$ cat src/rtl/fsb_bus_ctrl.sv
// fsb_bus_ctrl: front-side-bus transaction engine behind the L2 MESI controller.
// Define FSB_TIMEOUT_EN to build in the ARB/read-data watchdog that aborts with RSP_ERR.
module fsb_bus_ctrl #(
    parameter int ADDR_W    = 32,
    parameter int SNOOP_LAT = 2,
    parameter int BEATS     = 8,
    parameter int TIMEOUT   = 64
) (
    input  logic              CLK,
    input  logic              RST,
    input  logic              REQ_VALID,
    output logic              REQ_READY,
    input  logic [1:0]        REQ_OP,
    input  logic [ADDR_W-1:0] REQ_ADDR,
    input  logic [63:0]       WB_DATA,
    output logic              WB_POP,
    output logic              BUS_REQ,
    input  logic              BUS_GNT,
    output logic              FSB_ADDR_VALID,
    output logic [ADDR_W-1:0] FSB_ADDR,
    output logic [1:0]        FSB_CMD,
    input  logic              FSB_HIT,
    input  logic              FSB_HITM,
    input  logic [63:0]       FSB_DIN,
    input  logic              FSB_DIN_VALID,
    output logic [63:0]       FSB_DOUT,
    output logic              FSB_DOUT_VALID,
    output logic              RSP_BEAT_VALID,
    output logic [63:0]       RSP_DATA,
    output logic              RSP_VALID,
    output logic [1:0]        RSP_HM,
    output logic              RSP_ERR
);
    typedef enum logic [1:0] {
        OP_READ = 2'd0,
        OP_RFO  = 2'd1,
        OP_WB   = 2'd2,
        OP_INV  = 2'd3
    } op_e;

    typedef enum logic [2:0] {
        S_IDLE,
        S_ARB,
        S_ADDR,
        S_SNOOP,
        S_DATA,
        S_DONE
    } state_e;

    localparam int CNT_W = $clog2(BEATS + 1);
    localparam int SNP_W = (SNOOP_LAT > 1) ? $clog2(SNOOP_LAT) : 1;
    localparam logic [CNT_W-1:0] RD_LAST  = CNT_W'(BEATS);
    localparam logic [CNT_W-1:0] WB_LAST  = CNT_W'(BEATS - 1);
    localparam logic [SNP_W-1:0] SNP_LAST = SNP_W'(SNOOP_LAT - 1);

    state_e            state;
    op_e               op_q;
    logic [ADDR_W-1:0] addr_q;
    logic [1:0]        hm_q;
    logic [CNT_W-1:0]  beat_cnt;
    logic [SNP_W-1:0]  snp_cnt;
    logic [1:0]        snoop_hm;

    // HITM outranks HIT: a modified copy elsewhere dominates the MESI decision.
    assign snoop_hm = FSB_HITM ? 2'd2 : (FSB_HIT ? 2'd1 : 2'd0);
    assign FSB_DOUT = FSB_DOUT_VALID ? WB_DATA : 64'd0;

`ifdef FSB_TIMEOUT_EN
    localparam int WD_W = $clog2(TIMEOUT + 1);
    localparam logic [WD_W-1:0] WD_LAST = WD_W'(TIMEOUT - 1);
    logic [WD_W-1:0] wd_cnt;
    logic            rsp_err;
    assign RSP_ERR = rsp_err;
`else
    // TIMEOUT only matters when the watchdog is built in.
    logic unused_timeout;
    assign unused_timeout = (TIMEOUT != 0);
    assign RSP_ERR = 1'b0;
`endif

    // NOTE: non-blocking assignments throughout; every output here is a register,
    // so a state decision made at an edge shows up on the pins in the following cycle.
    always_ff @(posedge CLK or posedge RST) begin
        if (RST) begin
            state          <= S_IDLE;
            op_q           <= OP_READ;
            addr_q         <= '0;
            hm_q           <= 2'd0;
            beat_cnt       <= '0;
            snp_cnt        <= '0;
            REQ_READY      <= 1'b1;
            WB_POP         <= 1'b0;
            BUS_REQ        <= 1'b0;
            FSB_ADDR_VALID <= 1'b0;
            FSB_ADDR       <= '0;
            FSB_CMD        <= 2'd0;
            FSB_DOUT_VALID <= 1'b0;
            RSP_BEAT_VALID <= 1'b0;
            RSP_DATA       <= 64'd0;
            RSP_VALID      <= 1'b0;
            RSP_HM         <= 2'd0;
`ifdef FSB_TIMEOUT_EN
            wd_cnt         <= '0;
            rsp_err        <= 1'b0;
`endif
        end else begin
            RSP_BEAT_VALID <= 1'b0;
            RSP_DATA       <= 64'd0;
`ifdef FSB_TIMEOUT_EN
            // Restarts on every state change and every beat; only the wait branches count up.
            wd_cnt         <= '0;
`endif
            case (state)
                S_IDLE: begin
                    if (REQ_VALID && REQ_READY) begin
                        op_q      <= op_e'(REQ_OP);
                        addr_q    <= REQ_ADDR;
                        REQ_READY <= 1'b0;
                        BUS_REQ   <= 1'b1;
                        state     <= S_ARB;
                    end
                end
                S_ARB: begin
                    if (BUS_GNT) begin
                        FSB_ADDR_VALID <= 1'b1;
                        FSB_ADDR       <= addr_q;
                        FSB_CMD        <= op_q;
                        state          <= S_ADDR;
                    end
`ifdef FSB_TIMEOUT_EN
                    else if (wd_cnt == WD_LAST) begin
                        BUS_REQ   <= 1'b0;
                        RSP_VALID <= 1'b1;
                        RSP_HM    <= 2'd0;
                        rsp_err   <= 1'b1;
                        state     <= S_DONE;
                    end else begin
                        wd_cnt <= wd_cnt + WD_W'(1);
                    end
`endif
                end
                S_ADDR: begin
                    FSB_ADDR_VALID <= 1'b0;
                    FSB_ADDR       <= '0;
                    FSB_CMD        <= 2'd0;
                    beat_cnt       <= '0;
                    snp_cnt        <= '0;
                    if (op_q == OP_WB) begin
                        hm_q           <= 2'd0;
                        FSB_DOUT_VALID <= 1'b1;
                        WB_POP         <= 1'b1;
                        state          <= S_DATA;
                    end else begin
                        state <= S_SNOOP;
                    end
                end
                S_SNOOP: begin
                    if (snp_cnt == SNP_LAST) begin
                        if (op_q == OP_INV) begin
                            BUS_REQ   <= 1'b0;
                            RSP_VALID <= 1'b1;
                            RSP_HM    <= snoop_hm;
                            state     <= S_DONE;
                        end else begin
                            hm_q  <= snoop_hm;
                            state <= S_DATA;
                        end
                    end else begin
                        snp_cnt <= snp_cnt + SNP_W'(1);
                    end
                end
                S_DATA: begin
                    if (op_q == OP_WB) begin
                        if (beat_cnt == WB_LAST) begin
                            FSB_DOUT_VALID <= 1'b0;
                            WB_POP         <= 1'b0;
                            BUS_REQ        <= 1'b0;
                            RSP_VALID      <= 1'b1;
                            RSP_HM         <= hm_q;
                            state          <= S_DONE;
                        end else begin
                            beat_cnt <= beat_cnt + CNT_W'(1);
                        end
                    end else if (beat_cnt == RD_LAST) begin
                        // One drain cycle lets the last fill beat reach RSP_DATA before the response.
                        BUS_REQ   <= 1'b0;
                        RSP_VALID <= 1'b1;
                        RSP_HM    <= hm_q;
                        state     <= S_DONE;
                    end else if (FSB_DIN_VALID) begin
                        RSP_BEAT_VALID <= 1'b1;
                        RSP_DATA       <= FSB_DIN;
                        beat_cnt       <= beat_cnt + CNT_W'(1);
                    end
`ifdef FSB_TIMEOUT_EN
                    else if (wd_cnt == WD_LAST) begin
                        BUS_REQ   <= 1'b0;
                        RSP_VALID <= 1'b1;
                        RSP_HM    <= 2'd0;
                        rsp_err   <= 1'b1;
                        state     <= S_DONE;
                    end else begin
                        wd_cnt <= wd_cnt + WD_W'(1);
                    end
`endif
                end
                S_DONE: begin
                    RSP_VALID <= 1'b0;
                    RSP_HM    <= 2'd0;
                    beat_cnt  <= '0;
                    REQ_READY <= 1'b1;
                    state     <= S_IDLE;
`ifdef FSB_TIMEOUT_EN
                    rsp_err   <= 1'b0;
`endif
                end
                default: state <= S_IDLE;
            endcase
        end
    end
endmodule

$ cat config.mk
export PLATFORM = asap7
export DESIGN_NAME = fsb_bus_ctrl
export DESIGN_NICKNAME = d
export VERILOG_FILES = /design/src/rtl/fsb_bus_ctrl.sv
export SDC_FILE = /design/constraint.sdc
export NUM_CORES = 1
export LEC_CHECK = 0
export BUFFER_PORTS_ARGS = -buffer_cell BUFx4_ASAP7_75t_R
export CORE_UTILIZATION = 49
export CORNER = TC
export CTS_CLUSTER_DIAMETER = 10
export DETAILED_ROUTE_END_ITERATION = 12
export PLACE_DENSITY = 0.88
export SLEW_MARGIN = 10
export SYNTH_ARGS = -nofsm -noshare
export SYNTH_HDL_FRONTEND = slang
export SYNTH_SLANG_ARGS = --single-unit
$ cat constraint.sdc
# times in ps, capacitances in fF
create_clock -name CLK -period 800 [get_ports CLK]
set_input_delay 120 -clock CLK [delete_from_list [all_inputs] [get_ports CLK]]
set_output_delay 120 -clock CLK [all_outputs]
set_load 5 [all_outputs]
After elaboration in Yosys (flattened, before gate mapping)
Index checks and enable logic that the tools add are counted.
{ "totals": {"regBits": 150, "input_bits": 169, "output_inout_bits": 172, "wordCells": 120} }
{ "op_classes": {"add_sub_neg": 2, "n_eq_ne": 22, "n_mux": 61, "reduce_logical": 19} }
{ "op_table": {"columns": ["cell", "n"], "rows": [
  ["64-bit 2-to-1 mux", 5],
  ["32-bit one-hot mux with 2 select lines", 1],
  ["32-bit 2-to-1 mux", 1],
  ["1-bit 2-to-1 mux", 22],
  ["3-bit 2-to-1 mux", 7],
  ["2-bit 2-to-1 mux", 10],
  ["4-bit 2-to-1 mux", 4],
  ["2-bit inequality test (second input constant)", 8],
  ["3-bit inequality test (second input constant)", 5],
  ["3-bit one-hot mux with 5 select lines", 1],
  ["4-bit AND reduction", 3],
  ["5-bit AND reduction", 2],
  ["2-bit nonzero test", 5],
  ["1-bit one-hot mux with 2 select lines", 4],
  ["2-bit one-hot mux with 2 select lines", 2],
  ["4-bit one-hot mux with 2 select lines", 1],
  ["3-bit by 2-bit == test with 1-bit output (second input constant)", 2],
  ["3-bit == test (second input constant)", 2],
  ["1-bit one-hot mux with 3 select lines", 2],
  ["2-bit one-hot mux with 3 select lines", 1],
  ["2-bit AND reduction", 3],
  ["6-bit AND reduction", 1],
  ["3-bit nonzero test", 2],
  ["4-bit by 1-bit adder with 4-bit output (second input constant)", 1],
  ["other kinds (8)", 9]
]} }

Logic depth before layout (Yosys ltp)
Gate-level depths: netlist (run 1).
{ "depth": {"ltp_word": 5, "ltp_mapped": 7, "mapped_depth_nobuf": 5} }

Worst setup path before layout (run 1)
No wires, ideal clock.
{ "synth_timing": {"kind": "register -> output", "from": "register FSB_DOUT_VALID (netlist name)", "to": "output port WB_POP", "arrival_ps": 175.9, "required_time_ps": 680.0, "path_slack_ps": 504.1, "path_stages_with_launch": 5, "n_path_buf": 3, "cell_sequence": "DFFASRHQNx1 -> INVx1 -> BUFx2 -> BUFx2 -> BUFx2"} }
{ "synth_rtl": {"columns": ["item", "line_no", "source"], "rows": [
  ["end: declaration", "16", "output logic WB_POP,"]
]} }

Worst setup path after layout (run 1)
{ "layout_timing": {"from": "register FSB_DOUT_VALID", "to": "output port FSB_DOUT[43]"} }
{ "layout_via": {"elab_chain_len": 1} }
{ "layout_lines": {"columns": ["item", "line_no", "source"], "rows": [
  ["start: declaration", "27", "output logic FSB_DOUT_VALID,"],
  ["start signal: assignment", "97", "FSB_DOUT_VALID <= 1'b0;"],
  ["start signal: assignment", "150", "FSB_DOUT_VALID <= 1'b1;"],
  ["start signal: assignment", "175", "FSB_DOUT_VALID <= 1'b0;"],
  ["64-bit 2-to-1 mux", "66", "assign FSB_DOUT = FSB_DOUT_VALID ? WB_DATA : 64'd0;"],
  ["end: declaration", "26", "output logic [63:0] FSB_DOUT,"]
]} }
Every way passes these cells.

==> results of run 1 <==
## metal layers
| layer | share of wire | routed length, um |
|---|---|---|
| M7 | 0 | 0 |
| M2 | 0.29 | 681 |
| M3 | 0.49 | 1130 |
| M6 | 0 | 0 |
| M5 | 0.072 | 168 |
| M4 | 0.15 | 346 |
## critical path, cell delays in order, from the launching register on
cell	delay (ps)
DFFASRHQNx1	55
INVx1	18
BUFx3	67
AND2x2	35
BUFx4	29
## power groups by stage
stage / clock network [W] / registers (W) / logic (W)
2_1_floorplan: 0 / 0.000157 / 0.00000921
3_3_place_gp: 0 / 0.000156 / 0.0000325
3_5_place_dp: 0 / 0.000156 / 0.0000327
4_1_cts: 0.000208 / 0.000152 / 0.0000328
5_1_grt: 0.000214 / 0.000152 / 0.0000347
6_report: 0.000206 / 0.000152 / 0.0000329
## sequential cells by signal, summed over array words and instances, names as in the netlist, 2 cells and up
signal	flops
FSB_ADDR	32
FSB_CMD	2
RSP_HM	2
hm_q	2
op_q	2
RSP_DATA	64
state	3
addr_q	32
beat_cnt	4
## final timing paths
check	endpoint	slack, ps	depth (start not counted)
setup / recovery	FSB_DOUT[43]	387	4
hold / removal	FSB_ADDR[28]	54	1
setup reg to reg	addr_q[13]	400	5
hold reg to reg	FSB_ADDR[28]	54	1
max in group asynchronous	RSP_DATA[31]	542	3
min in group asynchronous	RSP_DATA[15]	68	2
## synth_stat cells (all sizes together)
library cell	number	area, sq um
AND2	136	12.0
AND3	8	0.700
AND4	8	0.846
AO21	13	1.14
AO211	1	0.233
AO22	1	0.131
AO221	1	0.146
AO32	3	0.350
AOI21	7	0.816
AOI211	1	0.175
BUF	38	3.24
DFFASRHQN	150	56.9
INV	125	5.54
NAND2	39	3.41
NOR2	4	0.350
NOR3	1	0.160
OA21	39	3.98
OA211	2	0.233
OAI21	36	4.20
OR2	3	0.262
OR3	41	3.59
OR4	3	0.306
OR5	1	0.117
TIEHI	1	0.0437
TIELO	1	0.0437
## cell families (layout without fill, tap and decap cells)
| group | Yosys count | after routing | share of synthesized area |
|---|---|---|---|
| AND/OR/NAND/NOR | 244 | 244 | 0.220 |
| buffers and inverters | 163 | 502 | 0.0888 |
| flip-flops | 150 | 150 | 0.575 |
| AO/OA/AOI/OAI | 104 | 104 | 0.115 |
| other | 2 | 151 | 0.000885 |
## stage by stage
stage | setup slack, ps | hold WS, ps | instances
after floorplan | 110 | 55.2 | 812
after global placement | 391 | 57.1 | 1223
after detailed placement | 387 | 57.6 | 1223
after CTS | 384 | 54.9 | 1255
after global routing | 370 | 56.0 | 1255
final | 387 | 54.2 | 1255
## cell type report
type | instances | area [sq um] | area share
repair buffers | 345 | 35.2 | 0.241
clock inverters | 11 | 1.47 | 0.0101
inverters | 125 | 5.58 | 0.0382
multi-input cells | 348 | 33.2 | 0.227
clock buffers | 21 | 4.16 | 0.0285
tie cells | 151 | 6.60 | 0.0452
well taps | 104 | 3.03 | 0.0208
flip-flops and latches | 150 | 56.9 | 0.389
## cells in the final DEF, fill, tap and decap left out, drive strengths merged, types with 4 or more instances in the layout
cell       Yosys  layout
AND2         136     136
AND3           8       8
AND4           8       8
AO21          13      13
AOI21          7       7
BUF           38     366
DFFASRHQN    150     150
INV          125     134
NAND2         39      39
NOR2           4       4
OA21          39      39
OAI21         36      36
OR3           41      41
TIEHI          1     150
==> results.tsv, run 1 <==
stage	metric	value	unit
power_and_ir_drop	IR drop worst, VDD	1.82	mV
routing	final wirelength	2330	um
power_and_ir_drop	sw power	0.000105	W
clock_network	clk sink count	150	
cells_and_area	fill count	1012	
synth	YS warnings	1	
timing	RSZ-0062 raised after global routing	false	
die	die span in x	16.2	um
flow_run	Max Cap Viol	0	
die	Rows	52	
synth	FF+latch count, synth	150	
timing	fmax	2420	MHz
die	core area	199	sq um
power_and_ir_drop	P_leak	150	nW
power_and_ir_drop	register share of total power	0.388	
global_route	Total GRT Usage	0.109	
clock_network	clock buffer depth	2	
global_route	vias in the first global route	7289	
place	GPL Wtd Cong	0.557	
cells_and_area	share of layout cells above drive strength 1	0.491	
routing	final antenna-violating net count	0	
cells_and_area	area grow syn2layout	47.7	%
die	Die Ht	16.2	um
clock_network	# H-tree levels	4	
synth	Syn Inst Count	663	
synth	Syn Area/Cell	0.149	sq um
critical_path	worst endpoint required time	680	ps
power_and_ir_drop	PwrDens	2680	mW/mm^2
critical_path	Critical Path Start Type	register	
power_and_ir_drop	total internal power	0.000285	W
power_and_ir_drop	Pwr Total	0.000391	W
global_route	GRT busiest layer	M3	
synth	Unique masters post-synth	32	
timing	Rel. slew slack	0.140	
cells_and_area	Final Util	0.735	
power_and_ir_drop	switch share	0.269	
global_route	M3 Usage GRT	0.227	
synth	Mapped Area	98.9	sq um
clock_network	later-pin clock latency in the skew report	85	ps
place	number of I/O port buffers	339	
die	Die ar.	263	sq um
clock_network	clock-pin transition on the worst setup and hold timing paths	15	ps
clock_network	postcts setup bufs	0	
timing	clock skew	5.85	ps
critical_path	crit path capture type	output port	
global_route	first-pass GRT wire length	3690	um
clock_network	post-CTS sizing	0	
power_and_ir_drop	part of the power in combinational logic	0.084	
critical_path	worst setup path startpoint	FSB_DOUT_VALID	
timing	Slew @ Worst Pin	275	ps
cells_and_area	post-route cell area	146	sq um
cells_and_area	fin nets	1307	
routing	DRT iter0 DRCs	177	
global_route	largest net degree at the start of global routing	94	
routing	TritonRoute pass-1 iters	4	
clock_network	CTS Hold Bufs	0	
routing	detailed-route DRC error count	0	
global_route	M2 Use GR	0.205	
status	outcome	finished clean	
critical_path	Worst R2R Start	state[1]	
timing	final setup fails	0	
clock_network	CTS tree	done	
global_route	routing usage on M4	0.0586	
min_path	HP Start	addr_q[28]	
routing	routed vias	7398	
timing	Final Cycle Share	0.516	
critical_path	crit path kind	reg2out	
routing	vias per std cell	5.89	
synth	register area share after synthesis	0.575	
routing	routed length per instance	1.85	um
critical_path	crit path DAT	293	ps
place	DP HPWL	1860	um
cells_and_area	antenna cells	0	
place	cell area after placement	140	sq um
clock_network	root buffer cell	BUFx4	
timing	final-report max-slew violation count	0	
die	I/O pins	341	
timing	Setup TNS	0	ps
min_path	Hold Crit Class	reg2reg	
power_and_ir_drop	Clock power frac	0.528	
timing	Hold Fails Final Rpt	0	
critical_path	critical path peak fanout	66	
clock_network	CTS Buf Count	17	
global_route	grt total ovfl	0	
timing	crit path time final	413	ps
die	starting density of the core	0.498	
Note: power is estimated with default switching activity, not from simulation.
==> run 2: changes to the inputs <==
Clock period 800 ps to 395 ps, I/O delays scaled along.
==> run 2 against run 1 <==
- worst setup slack got worse by 350 ps
- sequential cell count did not move
- clock-buffer cell count rose by 3
- via count rose by 5.9%
- highest routed layer unchanged
==> results.tsv, run 2 (synthesized netlist as in run 1, its figures left out) <==
stage	metric	value	unit	change
critical_path	crit path DAT	298	ps	+5 ps
global_route	largest net degree at the start of global routing	67		-29%
timing	fmax	2800	MHz	
die	starting density of the core	0.498		unchanged
clock_network	CTS Buf Count	17		unchanged
place	DP HPWL	1890	um	+1.7%
place	GPL Wtd Cong	0.582		+4.4%
timing	Slew @ Worst Pin	156	ps	-119 ps
global_route	grt total ovfl	0		unchanged
critical_path	critical path peak fanout	66		unchanged
critical_path	worst setup path startpoint	FSB_DOUT_VALID		
timing	final setup fails	0		unchanged
timing	Rel. slew slack	0.512		+0.372
power_and_ir_drop	IR drop worst, VDD	3.51	mV	+93%
clock_network	# H-tree levels	4		unchanged
cells_and_area	share of layout cells above drive strength 1	0.520		+0.0292
critical_path	worst endpoint required time	336	ps	-344 ps
critical_path	Worst R2R Start	state[0]		
die	I/O pins	341		unchanged
die	die span in x	16.2	um	unchanged
place	pre-CTS setup slack	93.1	ps	-294 ps
routing	routed length per instance	1.92	um	+3.4%
timing	final-report max-slew violation count	0		unchanged
routing	final wirelength	2540	um	+9.2%
cells_and_area	fin nets	1377		+5.4%
place	number of I/O port buffers	339		unchanged
cells_and_area	Top reg by flops	RSP_DATA		
min_path	Hold Crit Class	in2reg		
routing	DRT iter0 DRCs	206		+16%
clock_network	clock-pin transition on the worst setup and hold timing paths	16	ps	about the same
clock_network	later-pin clock latency in the skew report	84	ps	about the same
global_route	vias in the first global route	7279		-0.14%
timing	PnR worst setup slack	37.4	ps	-349 ps
cells_and_area	max reg flops	64		unchanged
clock_network	CTS tree	done		
timing	Final Cycle Share	0.905		
clock_network	clk sink count	150		unchanged
clock_network	post-CTS sizing	0		unchanged
cells_and_area	Top Registers	RSP_DATA (64), FSB_ADDR (32), addr_q (32)		
routing	routed vias	7838		+5.9%
die	Die ar.	263	sq um	unchanged
flow_run	Max Cap Viol	0		unchanged
timing	clock skew	5.28	ps	-0.572 ps
die	Die Ht	16.2	um	unchanged
die	core area	199	sq um	unchanged
timing	RSZ-0062 raised after global routing	false		
routing	vias per std cell	5.92		+0.35%
power_and_ir_drop	P_leak	155	nW	+3.2%
cells_and_area	fill count	908		-10%
cells_and_area	area grow syn2layout	52.8	%	
timing	crit path time final	358	ps	
cells_and_area	most frequent cells in the layout	BUFx4, DFFASRHQNx1, TIEHIx1		
routing	final antenna-violating net count	0		unchanged
global_route	first-pass GRT wire length	3720	um	+0.68%
routing	detailed-route DRC error count	0		unchanged
min_path	HP Start	REQ_ADDR[4]		
critical_path	Critical Path Start Type	register		
clock_network	root buffer cell	BUFx4		
power_and_ir_drop	PwrDens	5280	mW/mm^2	+97%
status	outcome	finished clean		
clock_network	clock buffer depth	2		unchanged
timing	Setup TNS	0	ps	unchanged
cells_and_area	antenna cells	0		unchanged
cells_and_area	most common cell after layout, fill and taps aside	BUFx4		
routing	TritonRoute pass-1 iters	4		unchanged
global_route	Total GRT Usage	0.111		+0.00180
critical_path	crit path kind	reg2out		
timing	Hold Fails Final Rpt	0		unchanged
critical_path	crit path capture type	output port		
die	Rows	52		unchanged
## run 2: cell count changes in the layout (fill, tap and decap cells not counted)
cell / delta
BUFx10: +1
BUFx2: +70
BUFx3: +3
BUFx8: -1
CKINVDCx5p33: +1
CKINVDCx6p67: -1
INVx3: +1
INVx4: -2
INVx5: -1
INVx6: -1
## run 2: area by class of cell
class                   instances  area (sq um)  area share
tie cells                     151          6.60      0.0437
well taps                     104          3.03      0.0201
repair buffers                415          40.3       0.267
inverters                     125          5.58      0.0370
clock inverters                 8          1.12     0.00743
flip-flops and latches        150          56.9       0.376
clock buffers                  24          4.40      0.0291
multi-input cells             348          33.2       0.219
## run 2: stage by stage
step,util,instance area (sq um),cells,total power (W),hold slack (ps)
final,0.761,151,1325,0.000798,5.80
after floorplan,-,105,812,0.000334,55.2
after detailed placement,0.708,141,1226,0.000381,58.1
after global routing,0.761,151,1325,0.000817,0.00521
after CTS,0.742,147,1275,0.000790,0.166
after global placement,0.708,141,1226,0.000381,57.5
## run 2: final timing paths
path	slack (ps)	depth (start not counted)	to
setup reg to reg	81	5	addr_q[13]
max in group asynchronous	247	3	hm_q[0]
min in group asynchronous	6	2	RSP_DATA[47]
hold / removal	6	2	addr_q[4]
setup / recovery	37	4	FSB_DOUT[34]
hold reg to reg	54	1	FSB_ADDR[23]
## run 2: what timing repair did
| item | CTS | global route |
|---|---|---|
| endpoints found under the hold margin | 17 | 50 |
| setup buffers | 0 | 0 |
| hold buffers | 17 | 50 |
## run 2: where the power goes
part | leakage (nW) | switching [W] | total (W) | internal, W
combinational | 122 | 0.0000311 | 0.0000789 | 0.0000477
sequential | 25.7 | 0 | 0.000307 | 0.000307
clock | 7.28 | 0.000176 | 0.000412 | 0.000236
## run 2: routing by layer
metal	global-route usage	routed length, um
M2	0.210	735
M7	0	0
M4	0.0641	373
M3	0.227	1290
M6	0	0
M5	0.0472	141
## run 2: worst max-delay path, stage by stage (launching register included)
cell and delay (ps):
DFFASRHQNx1 55, INVx1 18, BUFx3 66, AND2x2 37, BUFx4 30
==> run 3: changes to the inputs <==
Settings changed: BUFFER_PORTS_ARGS -buffer_cell BUFx4_ASAP7_75t_R to -buffer_cell BUFx2_ASAP7_75t_R, HOLD_SLACK_MARGIN set to 5.0.
==> run 3 against run 2 <==
- clock skew fell by 0.46 ps
- first-iteration DRC count decreased by 31%
- core utilization shrank 3.9 points
- sequential power about the same
- final cell count grew 2.2%
- clock power is 3% lower
- die area unchanged
- worst hold slack better by 4.1 ps
- critical path depth unchanged
- worst setup slack improved by 7.5 ps
- critical endpoint is now FSB_DOUT[35]
- largest cell class unchanged
- largest power group unchanged
==> results.tsv, run 3 (synthesized netlist as in run 1, its figures left out) <==
stage	metric	value	unit	change
status	outcome	finished clean		
clock_network	# H-tree levels	4		unchanged
die	Die ar.	263	sq um	unchanged
timing	crit path time final	350	ps	-7.46 ps
timing	Hold Fails Final Rpt	0		unchanged
critical_path	Worst R2R Start	state[0]		
cells_and_area	max reg flops	64		unchanged
global_route	largest net degree at the start of global routing	72		+7.5%
cells_and_area	Top Registers	RSP_DATA (64), FSB_ADDR (32), addr_q (32)		
critical_path	critical path peak fanout	66		unchanged
timing	Slew @ Worst Pin	175	ps	+18.7 ps
critical_path	crit-path max cell delay	67	ps	about the same
global_route	Total GRT Usage	0.113		+0.00225
die	Rows	52		unchanged
timing	clock skew	4.82	ps	-0.462 ps
die	I/O pins	341		unchanged
clock_network	later-pin clock latency in the skew report	83	ps	about the same
power_and_ir_drop	Pwr Total	0.000773	W	-3.1%
clock_network	clk sink count	150		unchanged
routing	final antenna-violating net count	0		unchanged
routing	final wirelength	2450	um	-3.5%
routing	routed length per instance	1.81	um	-5.6%
clock_network	clock buffer depth	2		unchanged
critical_path	Reg2Reg Setup Slack	72	ps	-9 ps
critical_path	crit path kind	reg2out		
critical_path	worst endpoint required time	336	ps	about the same
critical_path	Critical Path Start Type	register		
routing	DRT iter0 DRCs	142		-31%
timing	final-report max-slew violation count	0		unchanged
global_route	first-pass GRT wire length	3830	um	+3.1%
timing	Final Cycle Share	0.886		-0.0189
clock_network	CTS Buf Count	17		unchanged
critical_path	Reg2Reg Depth	5		unchanged
cells_and_area	antenna cells	0		unchanged
critical_path	WP buf/inv	3		unchanged
flow_run	Max Cap Viol	0		unchanged
cells_and_area	Top reg by flops	RSP_DATA		
global_route	vias in the first global route	7887		+8.4%
power_and_ir_drop	P_leak	132	nW	-15%
critical_path	delay-heaviest family, CP	buffers and inverters		
global_route	grt total ovfl	0		unchanged
timing	Rel. slew slack	0.454		-0.0584
die	die span in x	16.2	um	unchanged
place	GPL Wtd Cong	0.567		-2.5%
critical_path	crit path capture type	output port		
cells_and_area	area grow syn2layout	44.9	%	
critical_path	reg2reg end	addr_q[6]		
routing	detailed-route DRC error count	0		unchanged
timing	Setup TNS	0	ps	unchanged
timing	RSZ-0062 raised after global routing	false		
place	DP HPWL	1840	um	-2.7%
die	starting density of the core	0.498		unchanged
clock_network	root buffer cell	BUFx4		
routing	routed vias	7770		-0.87%
place	number of I/O port buffers	339		unchanged
routing	TritonRoute pass-1 iters	4		unchanged
critical_path	crit path DAT	291	ps	-7 ps
timing	fmax	2860	MHz	+2.1%
cells_and_area	most common cell after layout, fill and taps aside	BUFx2		
clock_network	clock-pin transition on the worst setup and hold timing paths	16	ps	about the same
die	core area	199	sq um	unchanged
timing	Final Hold Slack	9.88	ps	+4.08 ps
cells_and_area	share of layout cells above drive strength 1	0.531		+0.0111
die	Die Ht	16.2	um	unchanged
cells_and_area	fin nets	1406		+2.1%
routing	vias per std cell	5.74		-3.0%
critical_path	Cell Chain, Critical Path	INVx1 > BUFx3 > AND2x2 > BUFx2		
clock_network	CTS tree	done		
cells_and_area	most frequent cells in the layout	BUFx2, DFFASRHQNx1, TIEHIx1		
timing	final setup fails	0		unchanged
critical_path	Worst path slowest cell	BUFx3		
power_and_ir_drop	IR drop worst, VDD	2.92	mV	-17%
clock_network	post-CTS sizing	0		unchanged
min_path	Hold Crit Class	in2async		
power_and_ir_drop	PwrDens	5390	mW/mm^2	+2.2%
## run 3: cell count changes in the layout (fill, tap and decap cells not counted), moves of 2 or more
cell | previous run | this run
BUFx8 | 0 | 2
BUFx3 | 8 | 3
BUFx2 | 70 | 436
INVx6 | 0 | 3
BUFx10 | 20 | 16
INVx3 | 5 | 2
BUFx4 | 340 | 1
BUFx6f | 1 | 6
INVx4 | 2 | 7
## run 3: layout make-up
cell class	instances	area [sq um]
inverter	125	5.58
clock buffer	20	3.79
sequential	150	56.9
tie	151	6.60
multi-input combinational	348	33.2
timing repair buffer	444	32.8
fill	934	55.4
clock inverter	12	1.37
tap	104	3.03
## run 3: per-layer routing
metal / share of wire / vias to the layer above / track usage / routed length (um)
M3: 0.51 / 636 / 0.245 / 1250
M6: 0 / 0 / 0 / 0
M7: 0 / - / 0 / 0
M2: 0.28 / 3936 / 0.211 / 694
M5: 0.058 / 0 / 0.0411 / 142
M4: 0.15 / 174 / 0.0593 / 368
M1: - / 3024 / - / -
## run 3: how the worst max path moves through the flow
stage,depth (start not counted),slack [ps],end,startpoint
floorplan,1,49,REQ_READY,RST
finish,4,45,FSB_DOUT[35],FSB_DOUT_VALID
CTS,4,40,FSB_DOUT[35],FSB_DOUT_VALID
detailed placement,5,84,FSB_ADDR[3],state[0]
global route,4,26,FSB_DOUT[35],FSB_DOUT_VALID
global placement,5,86,RSP_DATA[52],state[0]
## run 3: report_power, final
group / internal, W / switching, W
registers: 0.000307 / 0
clock network: 0.000213 / 0.000186
logic: 0.0000350 / 0.0000322
total: 0.000555 / 0.000218
## run 3: worst reg2reg max path: stages, from the launching register on
cell and delay, ps:
DFFASRHQNx1 93, INVx3 33, OR4x1 44, BUFx6f 37
NAND2x1 71, OA21x2 26
## run 3: what timing repair did
action                                 in CTS  in global routing
hold buffers                               96                  0
endpoints found under the hold margin      96                  0
setup buffers                               0                  0
## run 3: stage by stage
step / setup WS, ps / utilization / instance area, sq um / cells
finish: 44.8 / 0.721 / 143 / 1354
global route: 25.9 / 0.721 / 143 / 1354
CTS: 39.9 / 0.721 / 143 / 1354
detailed placement: 83.7 / 0.660 / 131 / 1226
global placement: 85.6 / 0.660 / 131 / 1226
floorplan: 49.5 / - / 105 / 812
